This design was run with a modified .lib file in place of the original IHP SG13G2 PDK's. Gate delays, capacitances and power were changed (see the excerpt below), so these are not the results of the original IHP SG13G2. The PDK's .lef, .gds and wire RC files are unchanged.

### src/rtl/pipe_hazard_ctrl.sv
// Pipeline sequencing controller: PC/pipeline-register enables, flushes and bubbles
// for load-use, taken-branch and multi-cycle memory hazards, plus debug counters.
module pipe_hazard_ctrl #(
  parameter int MEM_TIMEOUT = 15,
  parameter int CNT_W       = 16
) (
  input  logic             clk_ctrl,
  input  logic             rst_ctrl,
  input  logic             mem_req_in,
  input  logic             mem_ack,
  input  logic             ld_use_hazard,
  input  logic             branch_taken,
  output logic             PC_en,
  output logic             en_IFID,
  output logic             en_IDEX,
  output logic             en_EXMem,
  output logic             en_MemWB,
  output logic             flush_IFID,
  output logic             flush_IDEX,
  output logic             bubble_MemWB,
  output logic             mem_err,
  output logic [CNT_W-1:0] stall_cnt,
  output logic [CNT_W-1:0] flush_cnt
);

  typedef enum logic [1:0] {RUN, MEM_WAIT, ERROR} state_t;

  state_t           r_state, w_next;
  logic [7:0]       r_wait_cnt, w_wait_nxt;
  logic [CNT_W-1:0] r_stall_cnt, r_flush_cnt;
  logic             w_mem_stall;

  // RUN and MEM_WAIT share one output rule: an unacked request freezes the front end.
  assign w_mem_stall = mem_req_in & ~mem_ack;

  always_ff @(posedge clk_ctrl or posedge rst_ctrl) begin
    if (rst_ctrl) begin
      r_state    <= RUN;
      r_wait_cnt <= 8'd0;
    end else begin
      r_state    <= w_next;
      r_wait_cnt <= w_wait_nxt;
    end
  end

  always_comb begin
    PC_en        = 1'b0;
    en_IFID      = 1'b0;
    en_IDEX      = 1'b0;
    en_EXMem     = 1'b0;
    en_MemWB     = 1'b0;
    flush_IFID   = 1'b0;
    flush_IDEX   = 1'b0;
    bubble_MemWB = 1'b0;
    w_next       = r_state;
    w_wait_nxt   = r_wait_cnt;
    case (r_state)
      RUN, MEM_WAIT: begin
        if (w_mem_stall) begin
          en_MemWB     = 1'b1;
          bubble_MemWB = 1'b1;
          if (r_state == RUN) begin
            w_next     = MEM_WAIT;
            w_wait_nxt = 8'd1;
          end else if (r_wait_cnt == 8'(MEM_TIMEOUT)) begin
            w_next = ERROR;
          end else begin
            w_wait_nxt = r_wait_cnt + 8'd1;
          end
        end else begin
          PC_en    = 1'b1;
          en_IFID  = 1'b1;
          en_IDEX  = 1'b1;
          en_EXMem = 1'b1;
          en_MemWB = 1'b1;
          // A taken branch makes the load-use instruction wrong-path, so it wins.
          if (branch_taken) begin
            flush_IFID = 1'b1;
            flush_IDEX = 1'b1;
          end else if (ld_use_hazard) begin
            PC_en      = 1'b0;
            en_IFID    = 1'b0;
            flush_IDEX = 1'b1;
          end
          w_next     = RUN;
          w_wait_nxt = 8'd0;
        end
      end
      default: ;
    endcase
  end

  always_ff @(posedge clk_ctrl or posedge rst_ctrl) begin
    if (rst_ctrl) begin
      r_stall_cnt <= '0;
      r_flush_cnt <= '0;
    end else if (r_state != ERROR) begin
      if (!PC_en && r_stall_cnt != '1) r_stall_cnt <= r_stall_cnt + CNT_W'(1);
      if (flush_IFID && r_flush_cnt != '1) r_flush_cnt <= r_flush_cnt + CNT_W'(1);
    end
  end

  assign mem_err   = (r_state == ERROR);
  assign stall_cnt = r_stall_cnt;
  assign flush_cnt = r_flush_cnt;

endmodule

### config.mk
export PLATFORM = ihp-sg13g2
export DESIGN_NAME = pipe_hazard_ctrl
export DESIGN_NICKNAME = d
export VERILOG_FILES = /design/src/rtl/pipe_hazard_ctrl.sv
export SDC_FILE = /design/constraint.sdc
export NUM_CORES = 1
export LEC_CHECK = 0
export BUFFER_PORTS_ARGS = -buffer_cell sg13g2_buf_2
export CAP_MARGIN = 20
export CORE_ASPECT_RATIO = 1.1
export CORE_MARGIN = 30
export CORE_UTILIZATION = 39
export DETAILED_ROUTE_END_ITERATION = 10
export GPL_TIMING_DRIVEN = 0
export LIB_FILES = /design/modified/sg13g2_stdcell_typ_1p20V_25C.lib
export PLACE_DENSITY_LB_ADDON = 0.25
export SYNTH_ARGS = -nofsm -noshare
export SYNTH_HDL_FRONTEND = slang
export SYNTH_SLANG_ARGS = --single-unit
### constraint.sdc
create_clock -name clk_ctrl -period 2.2 [get_ports clk_ctrl]
set_input_delay 0.33 -clock clk_ctrl [delete_from_list [all_inputs] [get_ports clk_ctrl]]
set_output_delay 0.33 -clock clk_ctrl [all_outputs]
set_load 0.01 [all_outputs]
### ihp-sg13g2_excerpts/config.mk
# Some lines of ihp-sg13g2/config.mk
# The design's config.mk overrides what is set with ?=.
export DONT_USE_CELLS += \
sg13g2_lgcp_1 \
sg13g2_sighold \
sg13g2_slgcp_1 \
sg13g2_dfrbp_2
export IO_PLACER_V ?= Metal2
export IO_PLACER_H ?= Metal3
export MIN_ROUTING_LAYER    ?= Metal2
export MAX_ROUTING_LAYER    ?= Metal5
### ihp-sg13g2_excerpts/tech.lef
# Some lines of ihp-sg13g2/lef/sg13g2_tech.lef
LAYER Metal2
  TYPE ROUTING ;
  DIRECTION VERTICAL ;
  PITCH 0.48 ;
  WIDTH 0.20 ;
END Metal2
LAYER Metal3
  TYPE ROUTING ;
  DIRECTION HORIZONTAL ;
  PITCH 0.42 ;
  WIDTH 0.20 ;
END Metal3
LAYER Metal4
  TYPE ROUTING ;
  DIRECTION VERTICAL ;
  PITCH 0.48 ;
  WIDTH 0.20 ;
END Metal4
LAYER Metal5
  TYPE ROUTING ;
  DIRECTION HORIZONTAL ;
  PITCH 0.42 ;
  WIDTH 0.20 ;
END Metal5
# Some lines of ihp-sg13g2/lef/sg13g2_stdcell.lef
SITE CoreSite
  CLASS CORE ;
  SIZE 0.48 BY 3.78 ;
END CoreSite
### ihp-sg13g2_excerpts/setRC.tcl
# Some lines of ihp-sg13g2/setRC.tcl
# Resistance in kohm and capacitance in pF, per um of wire. Final timing uses extracted values instead.
set_layer_rc -layer Metal2 -resistance 2.53519E-03 -capacitance 1.69121E-04
set_layer_rc -layer Metal3 -resistance 1.54329E-03 -capacitance 1.82832E-04
set_layer_rc -layer Metal4 -resistance 6.31424E-04 -capacitance 1.66454E-04
set_layer_rc -layer Metal5 -resistance 6.84051E-04 -capacitance 8.57431E-05
set_wire_rc -signal -resistance 2.07259E-03 -capacitance 1.73072E-04
set_wire_rc -clock -resistance 2.48603E-03 -capacitance 1.44812E-04
### ihp-sg13g2_excerpts/modified/cells.lib
/* modified .lib (not the original values) */
/* An excerpt, not the whole library; the values are the modified ones that the flow read. Cells:
   for some kinds of gate, the type with the most total area after synthesis of the first run. It
   also covers part of the worst setup path after synthesis of the first run. Delay tables are given
   for some arcs of that path, cut to the rows and columns near its slews and loads. Of an arc's
   conditions, only those that set its delay on the path are kept. Further tables are examples, with
   their first few index points only. Other cells, attributes and tables are omitted. */
/* /design/modified/sg13g2_stdcell_typ_1p20V_25C.lib (modified) */
library (sg13g2_stdcell_typ_1p20V_25C) {
  delay_model : table_lookup;
  capacitive_load_unit (1,pf);
  leakage_power_unit : "1pW";
  time_unit : "1ns";
  voltage_unit : "1V";
  nom_voltage : 1.2;
  power_lut_template (POWER_7x7ds1) {
    variable_1 : input_transition_time;
    variable_2 : total_output_net_capacitance;
  }
  lu_table_template (TIMING_DELAY_7x7ds1) {
    variable_1 : input_net_transition;
    variable_2 : total_output_net_capacitance;
  }
  power_lut_template (passive_POWER_7x1ds1) {
    variable_1 : input_transition_time;
  }
  cell (sg13g2_a21oi_1) {
    area : 9.072;
    cell_leakage_power : 67.5414;
    pin (Y) {
      direction : "output";
      function : "!((A1*A2)+B1)";
      timing () {
        related_pin : "A1";
        timing_sense : negative_unate;
        timing_type : combinational;
        cell_rise (TIMING_DELAY_7x7ds1) {
          index_1 ("0.0186, 0.0966, 0.174");
          index_2 ("0.001, 0.0234");
          values ( \
            "0.0473793, 0.18049", \
            "0.0733743, 0.213274", \
            "0.087604, 0.240837" \
          );
        }
      }
    }
    pin (A1) {
      direction : "input";
      capacitance : 0.00283308;
      rise_capacitance : 0.00280676;
      fall_capacitance : 0.0028594;
    }
    pin (A2) {
      direction : "input";
      capacitance : 0.00286652;
      rise_capacitance : 0.00291007;
      fall_capacitance : 0.00282297;
    }
    pin (B1) {
      direction : "input";
      capacitance : 0.00270559;
      rise_capacitance : 0.00277187;
      fall_capacitance : 0.00263932;
    }
  }
  cell (sg13g2_and4_1) {
    area : 14.5152;
    cell_leakage_power : 121.527;
    pin (X) {
      direction : "output";
      function : "(A*B*C*D)";
    }
    pin (A) {
      direction : "input";
      capacitance : 0.00267784;
      rise_capacitance : 0.00266273;
      fall_capacitance : 0.00269295;
    }
    pin (B) {
      direction : "input";
      capacitance : 0.00282024;
      rise_capacitance : 0.00285919;
      fall_capacitance : 0.00278128;
    }
    pin (C) {
      direction : "input";
      capacitance : 0.00281504;
      rise_capacitance : 0.00286452;
      fall_capacitance : 0.00276557;
    }
    pin (D) {
      direction : "input";
      capacitance : 0.00282404;
      rise_capacitance : 0.00288418;
      fall_capacitance : 0.00276389;
    }
  }
  cell (sg13g2_and4_2) {
    area : 16.3296;
    pin (X) {
      direction : "output";
      function : "(A*B*C*D)";
      timing () {
        related_pin : "B";
        timing_sense : positive_unate;
        timing_type : combinational;
        cell_rise (TIMING_DELAY_7x7ds1) {
          index_1 ("0.0966, 0.174");
          index_2 ("0.001, 0.0468");
          values ( \
            "0.263353, 0.403573", \
            "0.30041, 0.442218" \
          );
        }
      }
    }
    pin (A) {
      direction : "input";
      capacitance : 0.00268225;
      rise_capacitance : 0.00267239;
      fall_capacitance : 0.00269211;
    }
    pin (B) {
      direction : "input";
      capacitance : 0.00281662;
      rise_capacitance : 0.00286084;
      fall_capacitance : 0.0027724;
    }
    pin (C) {
      direction : "input";
      capacitance : 0.00281414;
      rise_capacitance : 0.00286883;
      fall_capacitance : 0.00275945;
    }
    pin (D) {
      direction : "input";
      capacitance : 0.00282172;
      rise_capacitance : 0.00288705;
      fall_capacitance : 0.0027564;
    }
  }
  cell (sg13g2_buf_1) {
    area : 7.2576;
    cell_leakage_power : 84.9441;
    pin (X) {
      direction : "output";
      function : "A";
      timing () {
        related_pin : "A";
        timing_sense : positive_unate;
        timing_type : combinational;
        cell_rise (TIMING_DELAY_7x7ds1) {
          index_1 ("0.0186, 0.0966");
          index_2 ("0.001, 0.0234");
          values ( \
            "0.0397607, 0.092252", \
            "0.0663794, 0.119382" \
          );
        }
      }
    }
    pin (A) {
      direction : "input";
      capacitance : 0.00192388;
      rise_capacitance : 0.00194882;
      fall_capacitance : 0.00189894;
    }
  }
  cell (sg13g2_dfrbpq_1) {
    area : 48.9888;
    cell_leakage_power : 393.097;
    pin (Q) {
      direction : "output";
      function : "IQ";
      timing () {
        related_pin : "CLK";
        timing_sense : non_unate;
        timing_type : rising_edge;
        cell_rise (TIMING_DELAY_7x7ds1) {
          index_1 ("0.0186, 0.0966");
          index_2 ("0.001, 0.0234, 0.039, 0.0648");
          values ( \
            "0.215711, 0.305747, 0.365523, 0.464704", \
            "0.267559, 0.358389, 0.418325, 0.517011" \
          );
        }
      }
    }
    pin (CLK) {
      direction : "input";
      capacitance : 0.00216035;
      rise_capacitance : 0.00231609;
      fall_capacitance : 0.00197865;
      internal_power () {
        rise_power (passive_POWER_7x1ds1) {
          index_1 ("0.0186, 0.0966");
          values ( \
            "0.0102735, 0.00991427" \
          );
        }
      }
    }
    pin (D) {
      direction : "input";
      capacitance : 0.0011073;
      rise_capacitance : 0.00109943;
      fall_capacitance : 0.00111518;
    }
    pin (RESET_B) {
      direction : "input";
      capacitance : 0.00396759;
      rise_capacitance : 0.00397534;
      fall_capacitance : 0.00396114;
    }
    ff (IQ,IQN) {
      clear : "RESET_B'";
      clocked_on : "CLK";
      next_state : "D";
    }
  }
  cell (sg13g2_inv_1) {
    area : 5.4432;
    cell_leakage_power : 42.2121;
    pin (Y) {
      direction : "output";
      function : "!(A)";
      timing () {
        related_pin : "A";
        timing_sense : negative_unate;
        timing_type : combinational;
        cell_rise (TIMING_DELAY_7x7ds1) {
          index_1 ("0.0186, 0.0966, 0.174");
          index_2 ("0.001, 0.0234, 0.039");
          values ( \
            "0.0176856, 0.0730113, 0.110198", \
            "0.0342567, 0.109546, 0.148214", \
            "0.042535, 0.138486, 0.181664" \
          );
        }
      }
    }
    pin (A) {
      direction : "input";
      capacitance : 0.0026954;
      rise_capacitance : 0.00274405;
      fall_capacitance : 0.00264677;
    }
  }
  cell (sg13g2_mux2_1) {
    area : 18.144;
    cell_leakage_power : 123.169;
    pin (X) {
      direction : "output";
      function : "(!S*A0)+(S*A1)";
      timing () {
        related_pin : "S";
        timing_sense : negative_unate;
        timing_type : combinational;
        when : "(A0 * !A1)";
        cell_fall (TIMING_DELAY_7x7ds1) {
          index_1 ("0.0966, 0.174");
          index_2 ("0.001, 0.0234, 0.039");
          values ( \
            "0.192631, 0.266557, 0.307156", \
            "0.216458, 0.290251, 0.331017" \
          );
        }
      }
      internal_power () {
        related_pin : "S";
        rise_power (POWER_7x7ds1) {
          index_1 ("0.0186, 0.0966");
          index_2 ("0.001, 0.0234");
          values ( \
            "0.00635374, 0.00662016", \
            "0.0062898, 0.00654271" \
          );
        }
      }
    }
    pin (A0) {
      direction : "input";
      capacitance : 0.00258591;
      rise_capacitance : 0.0026254;
      fall_capacitance : 0.00254641;
    }
    pin (A1) {
      direction : "input";
      capacitance : 0.00268269;
      rise_capacitance : 0.00272202;
      fall_capacitance : 0.00264336;
    }
    pin (S) {
      direction : "input";
      capacitance : 0.00469679;
      rise_capacitance : 0.00473983;
      fall_capacitance : 0.00465375;
    }
  }
  cell (sg13g2_nand4_1) {
    area : 10.8864;
    cell_leakage_power : 82.4146;
    pin (Y) {
      direction : "output";
      function : "!(A*B*C*D)";
      timing () {
        related_pin : "C";
        timing_sense : negative_unate;
        timing_type : combinational;
        cell_fall (TIMING_DELAY_7x7ds1) {
          index_1 ("0.0186, 0.0966");
          index_2 ("0.001, 0.0234");
          values ( \
            "0.0673112, 0.218547", \
            "0.089114, 0.244037" \
          );
        }
      }
    }
    pin (A) {
      direction : "input";
      capacitance : 0.00241167;
      rise_capacitance : 0.00243807;
      fall_capacitance : 0.00238525;
    }
    pin (B) {
      direction : "input";
      capacitance : 0.00252869;
      rise_capacitance : 0.00260986;
      fall_capacitance : 0.0024475;
    }
    pin (C) {
      direction : "input";
      capacitance : 0.00254442;
      rise_capacitance : 0.00263627;
      fall_capacitance : 0.00245256;
    }
    pin (D) {
      direction : "input";
      capacitance : 0.00251945;
      rise_capacitance : 0.00262187;
      fall_capacitance : 0.00241703;
    }
  }
  cell (sg13g2_nor4_1) {
    area : 10.8864;
    cell_leakage_power : 77.8142;
    pin (Y) {
      direction : "output";
      function : "!(A+B+C+D)";
      internal_power () {
        related_pin : "D";
        rise_power (POWER_7x7ds1) {
          index_1 ("0.0186, 0.0966, 0.174");
          index_2 ("0.001, 0.0234, 0.039");
          values ( \
            "0.00317443, 0.00344477, 0.00343446", \
            "0.00302556, 0.00324107, 0.00326809", \
            "0.00311442, 0.00318057, 0.00321055" \
          );
        }
      }
    }
    pin (A) {
      direction : "input";
      capacitance : 0.00265821;
      rise_capacitance : 0.00262764;
      fall_capacitance : 0.00268877;
    }
    pin (B) {
      direction : "input";
      capacitance : 0.00267267;
      rise_capacitance : 0.00266454;
      fall_capacitance : 0.00268079;
    }
    pin (C) {
      direction : "input";
      capacitance : 0.00264537;
      rise_capacitance : 0.00265769;
      fall_capacitance : 0.00263305;
    }
    pin (D) {
      direction : "input";
      capacitance : 0.00252101;
      rise_capacitance : 0.00260277;
      fall_capacitance : 0.00243925;
    }
  }
  cell (sg13g2_nor4_2) {
    area : 21.7728;
    pin (Y) {
      direction : "output";
      function : "!(A+B+C+D)";
      timing () {
        related_pin : "A";
        timing_sense : negative_unate;
        timing_type : combinational;
        cell_rise (TIMING_DELAY_7x7ds1) {
          index_1 ("0.174, 0.3294, 0.6408");
          index_2 ("0.001, 0.0468, 0.078");
          values ( \
            "0.187043, 0.526618, 0.752625", \
            "0.214643, 0.568488, 0.795235", \
            "0.246728, 0.638854, 0.87284" \
          );
        }
      }
    }
    pin (A) {
      direction : "input";
      capacitance : 0.0051254;
      rise_capacitance : 0.00506619;
      fall_capacitance : 0.00518461;
    }
    pin (B) {
      direction : "input";
      capacitance : 0.00508827;
      rise_capacitance : 0.00507283;
      fall_capacitance : 0.00510371;
    }
    pin (C) {
      direction : "input";
      capacitance : 0.00504813;
      rise_capacitance : 0.00507313;
      fall_capacitance : 0.00502313;
    }
    pin (D) {
      direction : "input";
      capacitance : 0.00492523;
      rise_capacitance : 0.00508963;
      fall_capacitance : 0.00476084;
    }
  }
  cell (sg13g2_o21ai_1) {
    area : 9.072;
    cell_leakage_power : 81.0496;
    pin (Y) {
      direction : "output";
      function : "!((A1+A2)*B1)";
      timing () {
        related_pin : "A1";
        timing_sense : negative_unate;
        timing_type : combinational;
        cell_rise (TIMING_DELAY_7x7ds1) {
          index_1 ("0.0186, 0.0966");
          index_2 ("0.001, 0.0234, 0.039");
          values ( \
            "0.0929097, 0.310842, 0.460068", \
            "0.132534, 0.355884, 0.505504" \
          );
        }
      }
    }
    pin (A1) {
      direction : "input";
      capacitance : 0.00367499;
      rise_capacitance : 0.00377596;
      fall_capacitance : 0.00357402;
    }
    pin (A2) {
      direction : "input";
      capacitance : 0.00364125;
      rise_capacitance : 0.00384502;
      fall_capacitance : 0.00343749;
    }
    pin (B1) {
      direction : "input";
      capacitance : 0.0034985;
      rise_capacitance : 0.00359659;
      fall_capacitance : 0.00340041;
    }
  }
  cell (sg13g2_or4_2) {
    area : 16.3296;
    cell_leakage_power : 98.6493;
    pin (X) {
      direction : "output";
      function : "(A+B+C+D)";
      timing () {
        related_pin : "A";
        timing_sense : positive_unate;
        timing_type : combinational;
        cell_rise (TIMING_DELAY_7x7ds1) {
          index_1 ("0.0186, 0.0966, 0.174");
          index_2 ("0.001, 0.0468");
          values ( \
            "0.0870407, 0.171737", \
            "0.137871, 0.222848", \
            "0.174873, 0.261867" \
          );
        }
      }
    }
    pin (A) {
      direction : "input";
      capacitance : 0.00202866;
      rise_capacitance : 0.00203709;
      fall_capacitance : 0.00202021;
    }
    pin (B) {
      direction : "input";
      capacitance : 0.00197115;
      rise_capacitance : 0.00199652;
      fall_capacitance : 0.00194579;
    }
    pin (C) {
      direction : "input";
      capacitance : 0.00194617;
      rise_capacitance : 0.00198465;
      fall_capacitance : 0.00190768;
    }
    pin (D) {
      direction : "input";
      capacitance : 0.00187867;
      rise_capacitance : 0.00196172;
      fall_capacitance : 0.00179562;
    }
  }
  cell (sg13g2_xnor2_1) {
    area : 14.5152;
    cell_leakage_power : 116.86;
    pin (Y) {
      direction : "output";
      function : "!(A^B)";
      timing () {
        related_pin : "A";
        timing_sense : non_unate;
        timing_type : combinational;
        cell_rise (TIMING_DELAY_7x7ds1) {
          index_1 ("0.0186, 0.0966");
          index_2 ("0.001, 0.0234, 0.039");
          values ( \
            "0.0592917, 0.203192, 0.301218", \
            "0.0893122, 0.238255, 0.336678" \
          );
        }
      }
    }
    pin (A) {
      direction : "input";
      capacitance : 0.00505961;
      rise_capacitance : 0.00508948;
      fall_capacitance : 0.00502974;
    }
    pin (B) {
      direction : "input";
      capacitance : 0.00457948;
      rise_capacitance : 0.00459865;
      fall_capacitance : 0.00456031;
    }
  }
}
Results with the modified .lib:
* Word-level counts from Yosys, hierarchy flattened
Index checks and enable logic that the tools add are counted.
** Storage, ports and cells
- Output and inout bits :: 41
- Logic and storage cells :: 48
- Memories :: 0
- ROM bits :: 0
- Bits in writable memories :: 0
- Register bits :: 42
- Bits in latches :: 0
** Operators by class
- Order comparisons :: 0
- Bitwise gates (word level) :: 2
- Add/subtract/negate cells :: 3
- Muxes and demuxes :: 22
- Reductions and logical operators :: 9
- Divide/modulo/power cells :: 0
- Shifts and indexed selects :: 0
- Multipliers :: 0
- Equality and inequality tests :: 8
** Operator list (number)
- $add A16 B1 Y16 const B :: 2
- $ne A16 B16 Y1 const B :: 2
- $mux W8 :: 3
- $mux W1 :: 16
- $add A8 B1 Y8 const B :: 1
- $eq A8 B4 Y1 const B :: 1
- $reduce_and A2 Y1 :: 4
- $mux W2 :: 3
- $ne A3 B1 Y1 const B :: 1
- $ne A3 B3 Y1 const B :: 1
- $eq A2 B1 Y1 const B :: 1
- $eq A2 B2 Y1 const B :: 1
- $logic_and A1 B1 Y1 :: 2
- $logic_not A2 Y1 :: 1
- $ne A2 B2 Y1 const B :: 1
- $reduce_or A2 Y1 :: 1
- $and A1 B1 Y1 :: 1
- $logic_not A1 Y1 :: 1
- $not A1 Y1 :: 1

* Longest topological paths before layout
Gate-level depths: netlist of the first run.
- Word-level depth :: 7
- Mapped depth :: 5
- Mapped depth without buffers :: 5

* Worst setup path after synthesis of the first run
Ideal clock, no wire load.
- Path type :: flip-flop to flip-flop
- Start point :: reg r_stall_cnt[6], in the netlist stall_cnt[6]
- End point :: reg r_stall_cnt[14], in the netlist stall_cnt[14]
- Buffers on the path :: 0
- Arrival :: 1.260 ns
- Cell stages (with the launch flop) :: 5
- Slack :: 0.769 ns
- Period minus slack after synthesis :: 1.431 ns
- Cell sequence :: dfrbpq_1 > and4_2 > nand4_1 > nor4_2 > mux2_1
** On the way
- Longest elaborated chain between the ends :: 3
** Ends and longest elaborated chain
- from (decl) :: RTL line 30 : logic [CNT_W-1:0] r_stall_cnt, r_flush_cnt;
- from (signal assigned) :: RTL line 98 : if (!PC_en && r_stall_cnt != '1) r_stall_cnt <= r_stall_cnt + CNT_W'(1);
- branches (longest 3 deep; another with $add A16 B1 Y16)
Several ways; the timed one is not identified.
A chain may end at the register's enable or synchronous reset.

* Final worst setup path of the first run
Same ends and word-level chain as after synthesis.

* Cells and area after synthesis of the first run, for the excerpt's cell types
** Instances and area
- dfrbpq_1 :: number 42, area of all instances 2057.5 µm²
- mux2_1 :: number 11, area of all instances 199.6 µm²
- nor4_1 :: number 16, area of all instances 174.2 µm²
- nand4_1 :: number 15, area of all instances 163.3 µm²
- xnor2_1 :: number 9, area of all instances 130.6 µm²
- inv_1 :: number 19, area of all instances 103.4 µm²
- a21oi_1 :: number 9, area of all instances 81.6 µm²
- nor4_2 :: number 3, area of all instances 65.3 µm²
- and4_1 :: number 3, area of all instances 43.5 µm²
- o21ai_1 :: number 3, area of all instances 27.2 µm²
- buf_1 :: number 3, area of all instances 21.8 µm²
- and4_2 :: number 1, area of all instances 16.3 µm²
- or4_2 :: number 1, area of all instances 16.3 µm²
- types not in the excerpt (17) :: number 90, area of all instances 860.0 µm²
- all cells :: number 225, area of all instances 3960.8 µm²

* Slew, load and delay along the worst setup path after synthesis of the first run
Ideal clock, no wire load.
** Start of the path
- Path type :: flip-flop to flip-flop
- Clock arrival at the launching flip-flop :: 0.0000 ns
** Arcs
- dfrbpq_1 :: pins CLK->Q, edges rise->rise, input slew 0.0000 ns, fanout 6, output load 0.0260 pF, cell delay 0.3030 ns
- and4_2 :: pins B->X, edges rise->rise, input slew 0.1564 ns, fanout 2, output load 0.0055 pF, cell delay 0.3060 ns
- nand4_1 :: pins C->Y, edges rise->fall, input slew 0.0687 ns, fanout 6, output load 0.0180 pF, cell delay 0.1982 ns
- nor4_2 :: pins A->Y, edges fall->rise, input slew 0.2024 ns, fanout 2, output load 0.0074 pF, cell delay 0.2401 ns
- mux2_1 :: pins S->X, edges rise->fall, input slew 0.1607 ns, fanout 1, output load 0.0011 pF, cell delay 0.2128 ns
** End of the path
- Arrival :: 1.2600 ns
- Required time :: 2.0294 ns
- Slack :: 0.7694 ns

Results with the modified .lib:
==> metrics, run 1 <==
Area contributors post-synth dfrbpq_1, mux2_1, nor4_1; input/output buffers 46; CP arrival 1.59 ns; ratio of total power to cell area 416.0 nW/um2; Die H 165.7 um; CP max stage cell dfrbpq_1; post-synth top area share 0.5195; DRC violation total after the first TritonRoute iteration 95; Slew headroom 0.8482; Seq cells post-synth 42; WP depth 4; register area share after synthesis 0.5195; area leader, netlist dfrbpq_1; syn_area_per_cell 17.60 um2; crit path from stall_cnt[6]; most common cell after layout, fill and taps aside buf_2; max-fanout violation count 0; R2R Path Start stall_cnt[6]; CP Cell Sequence and4_2 > nand4_1 > nor4_2 > mux2_1; Worst setup endpoint stall_cnt[14]; Mapped Area 3961 um2; Worst-path clk slew 0.03 ns; Multi-input gate area 1769 um2; filler instances 586; diode count 0; sum of negative setup slack 0 ns; initial core utilization 0.4063; drt drc 0; maximum clock path buffer count 2; clk_skew 0.003111 ns; Tmin final 1.586 ns; Post CTS Setup Buffer Count 0; Chip Width 156.1 um; critical path launch point type register; measured slew at the worst slew-check pin 0.3807 ns; clock latency on the worst-skew pair 0.17 ns; drt pass-1 iters 4; most frequent cells in the layout buf_2, dfrbpq_1, inv_1, nor4_1, nand4_1; wire length on Metal2 4157 um; Crit path max-delay family simple AND/OR/NAND/NOR gates; ys flop type dfrbpq_1; IO Pins 47; RSZ-0062 raised after global routing no; Metal3 wire len 3438 um; CTS tree built; Ys Warns 1; CTS sink cnt 42; Worst Hold Launch flush_cnt[3]; H-Tree Depth 3; syn_nets 231; post-CTS sizing 0; TritonCTS buffer count 9; vias in the first global route 1925; # hold bufs at CTS 0; Crit. End Element register; critical path peak fanout 6; routed len/inst 26.24 um; critical path class register to register; root buffer cell buf_4; post-detail-place hpwl 6034 um; Synth-to-Final Area Change 17.22%; share of layout cells above drive strength 1 0.2290; GPL Wtd Cong 0.5251; Fmax 0.6307 GHz; die area 25860 um2; Max Transition Viols Final 0; Vias 1846; gr usage total 0.04195; final setup fails 0; fin nets 299; Distinct cells, synth 30; outcome finished clean; tap cells 0; Post-Route WL 7792 um; Peak VDD IR 2.605 mV; first-pass GRT wire length 12240 um; max cap viols 0; register area 2058 um2; site row count 27; worst hold path class register to register; Worst Reg-to-Reg Cells 4; reg-to-reg slack, setup 0.61 ns; largest net degree at the start of global routing 9; Hold Path Depth 1; residual antenna-violating net count after detailed routing 0; WP data required 2.20 ns; antenna violations before repair 0; Final Power 1.932 mW; Post-Syn Instances 225; Final period util 0.7207; core area 9749 um2; max incr delay on CP 0.33 ns; Final Hold Viols 0; Metal4 wire len 196 um; global route overflow 0; Leak 187.3 nW; detailed-route vias per instance 6.215; Worst Path Buf+Inv 0; R2R Path End stall_cnt[14]
==> registers in the layout, summed over array words and instances, names as in the netlist <==
name and cells:
flush_cnt 16, r_state 2, r_wait_cnt 8, stall_cnt 16
==> synthesized netlist by cell type (all sizes together) (4+ instances only) <==
| cell type | count |
|---|---|
| inv | 19 |
| nor2 | 14 |
| and4 | 4 |
| dfrbpq | 42 |
| buf | 4 |
| nor2b | 6 |
| nor4 | 19 |
| nor3 | 15 |
| nand2 | 14 |
| a21oi | 9 |
| nand4 | 15 |
| nand3 | 11 |
| xnor2 | 9 |
| nand2b | 7 |
| xor2 | 9 |
| mux2 | 11 |
==> final cells by class <==
cell class,instances,share of cell area
buffer,4,0.006643
clock buffer,15,0.03986
inverter,19,0.02227
sequential,42,0.4431
timing repair buffer,57,0.1071
multi-input combinational,160,0.3810
==> through the flow <==
step	area, um2	hold slack [ns]	utilization	setup slack (ns)	cells
after global routing	4643	0.4009	0.4763	0.4900	297
after floorplan	3961	0.3707	-	0.7694	225
after global placement	4378	0.3696	0.4491	0.6296	271
after detailed placement	4458	0.3692	0.4573	0.5123	282
final	4643	0.3772	0.4763	0.6145	297
after CTS	4643	0.3852	0.4763	0.5995	297
==> worst register-to-register path, delay by kind of cell (launching register included) <==
kind | cells | stage delay, ns
mux | 1 | 0.24
flops | 1 | 0.33
simple gates | 3 | 0.86
==> report_power, final <==
group          internal (mW)  switching, mW  total, mW
logic                  0.164          0.169      0.333
registers               1.16          0.115       1.27
clock network          0.176          0.149      0.325
total                   1.50          0.433       1.93
==> layer usage <==
| metal | part of all wire | GRT usage | vias up |
|---|---|---|---|
| Metal3 | 0.44 | 0.06610 | 33 |
| Metal1 | - | - | 983 |
| Metal5 | 0 | 0 | - |
| Metal4 | 0.025 | 0 | 0 |
| Metal2 | 0.53 | 0.1054 | 830 |
==> worst min-delay path by stage <==
stage	endpoint	slack [ns]
6_report	flush_cnt[3]	0.38
5_1_grt	flush_cnt[3]	0.40
4_1_cts	flush_cnt[3]	0.39
3_5_place_dp	flush_cnt[3]	0.37
3_3_place_gp	flush_cnt[3]	0.37
2_1_floorplan	r_wait_cnt[2]	0.37
==> kinds of logic after synthesis <==
family | Yosys count | share of synthesized area
muxes | 11 | 0.05039
xor gates and xnor gates | 18 | 0.06597
buffers and inverters | 23 | 0.03390
DFF | 42 | 0.5195
and+or+nand+nor | 113 | 0.2840
AOI/OAI and AO/OA | 18 | 0.04625
Note: power is estimated with default switching activity, not from simulation.
==> run 2: changes to the inputs <==
Clock period 2.2 ns to 1.52 ns, I/O delays scaled along.
Results with the modified .lib:
==> metrics, run 2 (synthesis results as in run 1) <==
outcome finished clean; sum of negative setup slack 0 ns; routed len/inst 25.99 um; Worst Hold Launch mem_req_in; Fmax 0.7052 GHz; reg-to-reg slack, setup 0.10 ns; CP Cell Sequence and4_1 > nand4_1 > buf_2 > nor4_2 > mux2_1; Final Hold Viols 0; Layout Cells excl Fill 304; most common cell after layout, fill and taps aside buf_2; max incr delay on CP 0.31 ns; Chip Width 156.1 um; Vias 1868; largest net degree at the start of global routing 9; TritonCTS buffer count 9; site row count 27; gr usage total 0.04233; H-Tree Depth 3; Sequential Power Share 0.658; first-pass GRT wire length 12360 um; Metal4 wire len 97 um; global route overflow 0; CP arrival 1.42 ns; core area 9749 um2; IO Pins 47; filler instances 576; vias in the first global route 1938; Hold Crit Endpoint r_wait_cnt[4]; Comb power frac 0.174; Max Transition Viols Final 0; Post-Route WL 7902 um; Cells after DPL 282; drt drc 0; Worst Reg-to-Reg Cells 5; initial core utilization 0.4063; switching fraction of total power 0.2260; drt pass-1 iters 4; CTS tree built; Metal3 wire len 3450 um; fin nets 306; R2R Path Start stall_cnt[2]; measured slew at the worst slew-check pin 0.3408 ns; Finished Core Util 0.4843; tap cells 0; Slew headroom 0.8641; Final period util 0.9330; WHS 0.3552 ns; critical path peak fanout 5; detailed-route vias per instance 6.145; DRC violation total after the first TritonRoute iteration 113; clock share of power 0.168; Crit. End Element register; share of layout cells above drive strength 1 0.2533; Multi-input gate area 1784 um2; clock latency on the worst-skew pair 0.17 ns; CTS sink cnt 42; Leak 186.4 nW; worst hold path class primary input to register; Peak VDD IR 5.031 mV; Worst-path clk slew 0.03 ns; input/output buffers 46; Hold Path Depth 5; final worst setup slack 0.1019 ns; antenna violations before repair 0; register area 2065 um2; root buffer cell buf_4; ratio of total power to cell area 597.2 nW/um2; wire length on Metal2 4354 um; final setup fails 0; diode count 0; CP max stage cell dfrbpq_1; die area 25860 um2; Die H 165.7 um; GPL Wtd Cong 0.5251; maximum clock path buffer count 2; critical path launch point type register; Synth-to-Final Area Change 19.19%; clk_skew 0.003114 ns; critical path class register to register; R2R Path End stall_cnt[14]; Sw Pwr 0.6371 mW; max-fanout violation count 0; # hold bufs at CTS 0; residual antenna-violating net count after detailed routing 0; DP Worst Slack -0.06570 ns; most frequent cells in the layout buf_2, dfrbpq_1, inv_1, buf_1; Pint 2.182 mW; WP data required 1.52 ns; post-detail-place hpwl 6034 um; max cap viols 0; Tmin final 1.418 ns
==> run 2: layer usage <==
metal	global-route usage	up-vias	share of wire
Metal2	0.1064	851	0.55
Metal3	0.06665	17	0.44
Metal4	0	0	0.012
Metal5	0	-	0
Metal1	-	1000	-
==> run 2: worst max-delay path by stage <==
stage	start	to	slack, ns	depth (start not counted)
floorplan	stall_cnt[6]	stall_cnt[14]	0.09	4
global placement	stall_cnt[1]	stall_cnt[14]	-0.02	4
detailed placement	mem_req_in	stall_cnt[6]	-0.07	7
CTS	flush_cnt[0]	flush_cnt[14]	0.04	3
global route	stall_cnt[2]	stall_cnt[14]	-0.005	5
finish	stall_cnt[2]	stall_cnt[14]	0.10	5
==> run 2: power groups by stage <==
stage / clock network, mW / logic [mW] / registers (mW)
4_1_cts: 0.489 / 0.504 / 1.85
6_report: 0.473 / 0.491 / 1.85
5_1_grt: 0.525 / 0.553 / 1.89
3_3_place_gp: 0 / 0.490 / 1.86
3_5_place_dp: 0 / 0.500 / 1.86
2_1_floorplan: 0 / 0.219 / 1.87
==> run 2: layout make-up <==
| type | instances | area share |
|---|---|---|
| plain buffers | 4 | 0.006533 |
| flip-flops and latches | 42 | 0.4374 |
| repair buffers | 64 | 0.1172 |
| inverters | 19 | 0.02191 |
| multi-input cells | 160 | 0.3778 |
| clock buffers | 15 | 0.03920 |
==> run 2: repair_timing <==
item                                    4_1_cts  5_1_grt
hold endpoints to repair                      0        0
pin swaps                                     1        3
setup buffers                                 3        4
endpoints found under the setup margin        2       20
gates resized for setup                       0        6
==> run 2: per-stage QoR <==
step,cell area (um2),total power [mW]
after floorplan,3961,2.086
after global placement,4378,2.347
after detailed placement,4458,2.359
after CTS,4667,2.840
after global routing,4721,2.965
final,4721,2.819
==> run 2: critical path, delay by kind of cell (launching register included) <==
| kind | cells | cell delay [ns] |
|---|---|---|
| AND/OR/NAND/NOR | 3 | 0.63 |
| flip-flops | 1 | 0.31 |
| multiplexers | 1 | 0.23 |
| buffers and inverters | 1 | 0.09 |
==> run 3: changes to the inputs <==
Clock period 1.52 ns to 1.2 ns, I/O delays scaled along.
Results with the modified .lib:
==> metrics, run 3 (synthesis results as in run 1) <==
outcome complete, but fails checks; violated checks negative setup slack; global route overflow 0; detailed-route vias per instance 5.828; drt pass-1 iters 4; DP Worst Slack -0.2706 ns; Cells after DPL 283; Final Hold Viols 0; Vias 2203; residual antenna-violating net count after detailed routing 0; antenna violations before repair 0; largest net degree at the start of global routing 9; tap cells 0; most common cell after layout, fill and taps aside buf_1; core area 9749 um2; Slew headroom 0.9076; CTS tree built; diode count 0; Crit. End Element register; critical path launch point type register; Die H 165.7 um; CP arrival 1.24 ns; Max Transition Viols Final 0; final worst setup slack -0.06065 ns; TritonCTS buffer count 9; H-Tree Depth 3; Chip Width 156.1 um; final setup fails 9; max cap viols 0; vias in the first global route 1966; IO Pins 47; Worst-path clk slew 0.03 ns; Sequential Power Share 0.604; Layout Cells excl Fill 378; site row count 27; clock share of power 0.162; ratio of total power to cell area 691.4 nW/um2; RSZ-0062 raised after global routing yes; maximum clock path buffer count 2; Worst Hold Launch mem_ack; first-pass GRT wire length 13010 um; gr usage total 0.04454; Fmax 0.7932 GHz; critical path peak fanout 3; R2R Path Start stall_cnt[1]; worst hold path class primary input to register; max-fanout violation count 0; Final period util 1.051; critical path class register to register; Post-Route WL 9223 um; Finished Core Util 0.5643; Pint 2.915 mW; share of layout cells above drive strength 1 0.3280; Tmin final 1.261 ns; clk_skew 0.006106 ns; CTS sink cnt 42; WP data required 1.18 ns; drt drc 0; Synth-to-Final Area Change 38.89%; measured slew at the worst slew-check pin 0.2316 ns; DRC violation total after the first TritonRoute iteration 168; routed len/inst 24.40 um; input/output buffers 46; Peak VDD IR 7.598 mV; most frequent cells in the layout buf_1, buf_2, dfrbpq_1, inv_1, dfrbpq_2; reg-to-reg slack, setup -0.06 ns; WHS 0.2820 ns; Final Power 3.803 mW; R2R Path End stall_cnt[7]; die area 25860 um2; switching fraction of total power 0.2335; Hold Path Depth 3; Sw Pwr 0.8882 mW; Leak 170.8 nW; fin nets 379; Worst Reg-to-Reg Cells 5; Comb power frac 0.235; Hold Crit Endpoint r_state[0]; post-detail-place hpwl 6156 um; GPL Wtd Cong 0.5168; initial core utilization 0.4063; clock latency on the worst-skew pair 0.17 ns; # hold bufs at CTS 0; root buffer cell buf_4
-- run 3: routing by layer --
metal	share of wire	track usage	wire, um
Metal2	0.54	0.1153	4986
Metal3	0.42	0.06747	3852
Metal4	0.042	0	384
Metal5	0	0	0
-- run 3: power groups by stage --
stage | clock, mW | combinational [mW] | sequential [mW]
floorplan | 0 | 0.280 | 2.39
global placement | 0 | 0.629 | 2.38
detailed placement | 0 | 0.638 | 2.38
CTS | 0.640 | 0.787 | 2.29
global route | 0.691 | 0.990 | 2.32
finish | 0.616 | 0.892 | 2.30
-- run 3: worst max-delay path by stage --
| stage | slack [ns] | start | cells after the start | endpoint |
|---|---|---|---|---|
| 5_1_grt | -0.11 | stall_cnt[5] | 5 | stall_cnt[14] |
| 2_1_floorplan | -0.11 | stall_cnt[7] | 4 | stall_cnt[14] |
| 3_5_place_dp | -0.27 | mem_req_in | 7 | stall_cnt[6] |
| 4_1_cts | -0.06 | stall_cnt[7] | 5 | stall_cnt[14] |
| 3_3_place_gp | -0.21 | stall_cnt[7] | 4 | stall_cnt[14] |
| 6_report | -0.06 | stall_cnt[1] | 5 | stall_cnt[7] |
-- run 3: worst max-delay path: stages, from the launching register on --
cell and delay [ns]:
dfrbpq_2 0.26, and4_1 0.26, buf_1 0.07, nand4_1 0.09, nor4_1 0.21, xor2_1 0.18
-- run 3: cell type report --
type,instances,area (um2)
Fill cell,524,4248
Sequential cell,42,2087
Multi-Input combinational cell,160,1931
Timing Repair Buffer,137,1158
Clock buffer,16,192.3
Inverter,19,103.4
Buffer,4,30.84
-- run 3: repair_timing --
| item | 4_1_cts | 5_1_grt |
|---|---|---|
| resized for setup | 11 | 24 |
| pin swaps | 16 | 14 |
| endpoints found under the setup margin | 35 | 36 |
| setup buffers | 30 | 51 |
-- run 3: stage by stage --
stage,setup TNS [ns],area (um2)
2_1_floorplan,-0.5321,3997
3_3_place_gp,-8.922,4414
3_5_place_dp,-4.697,4502
4_1_cts,-0.2107,5010
5_1_grt,-1.479,5501
6_report,-0.2705,5501
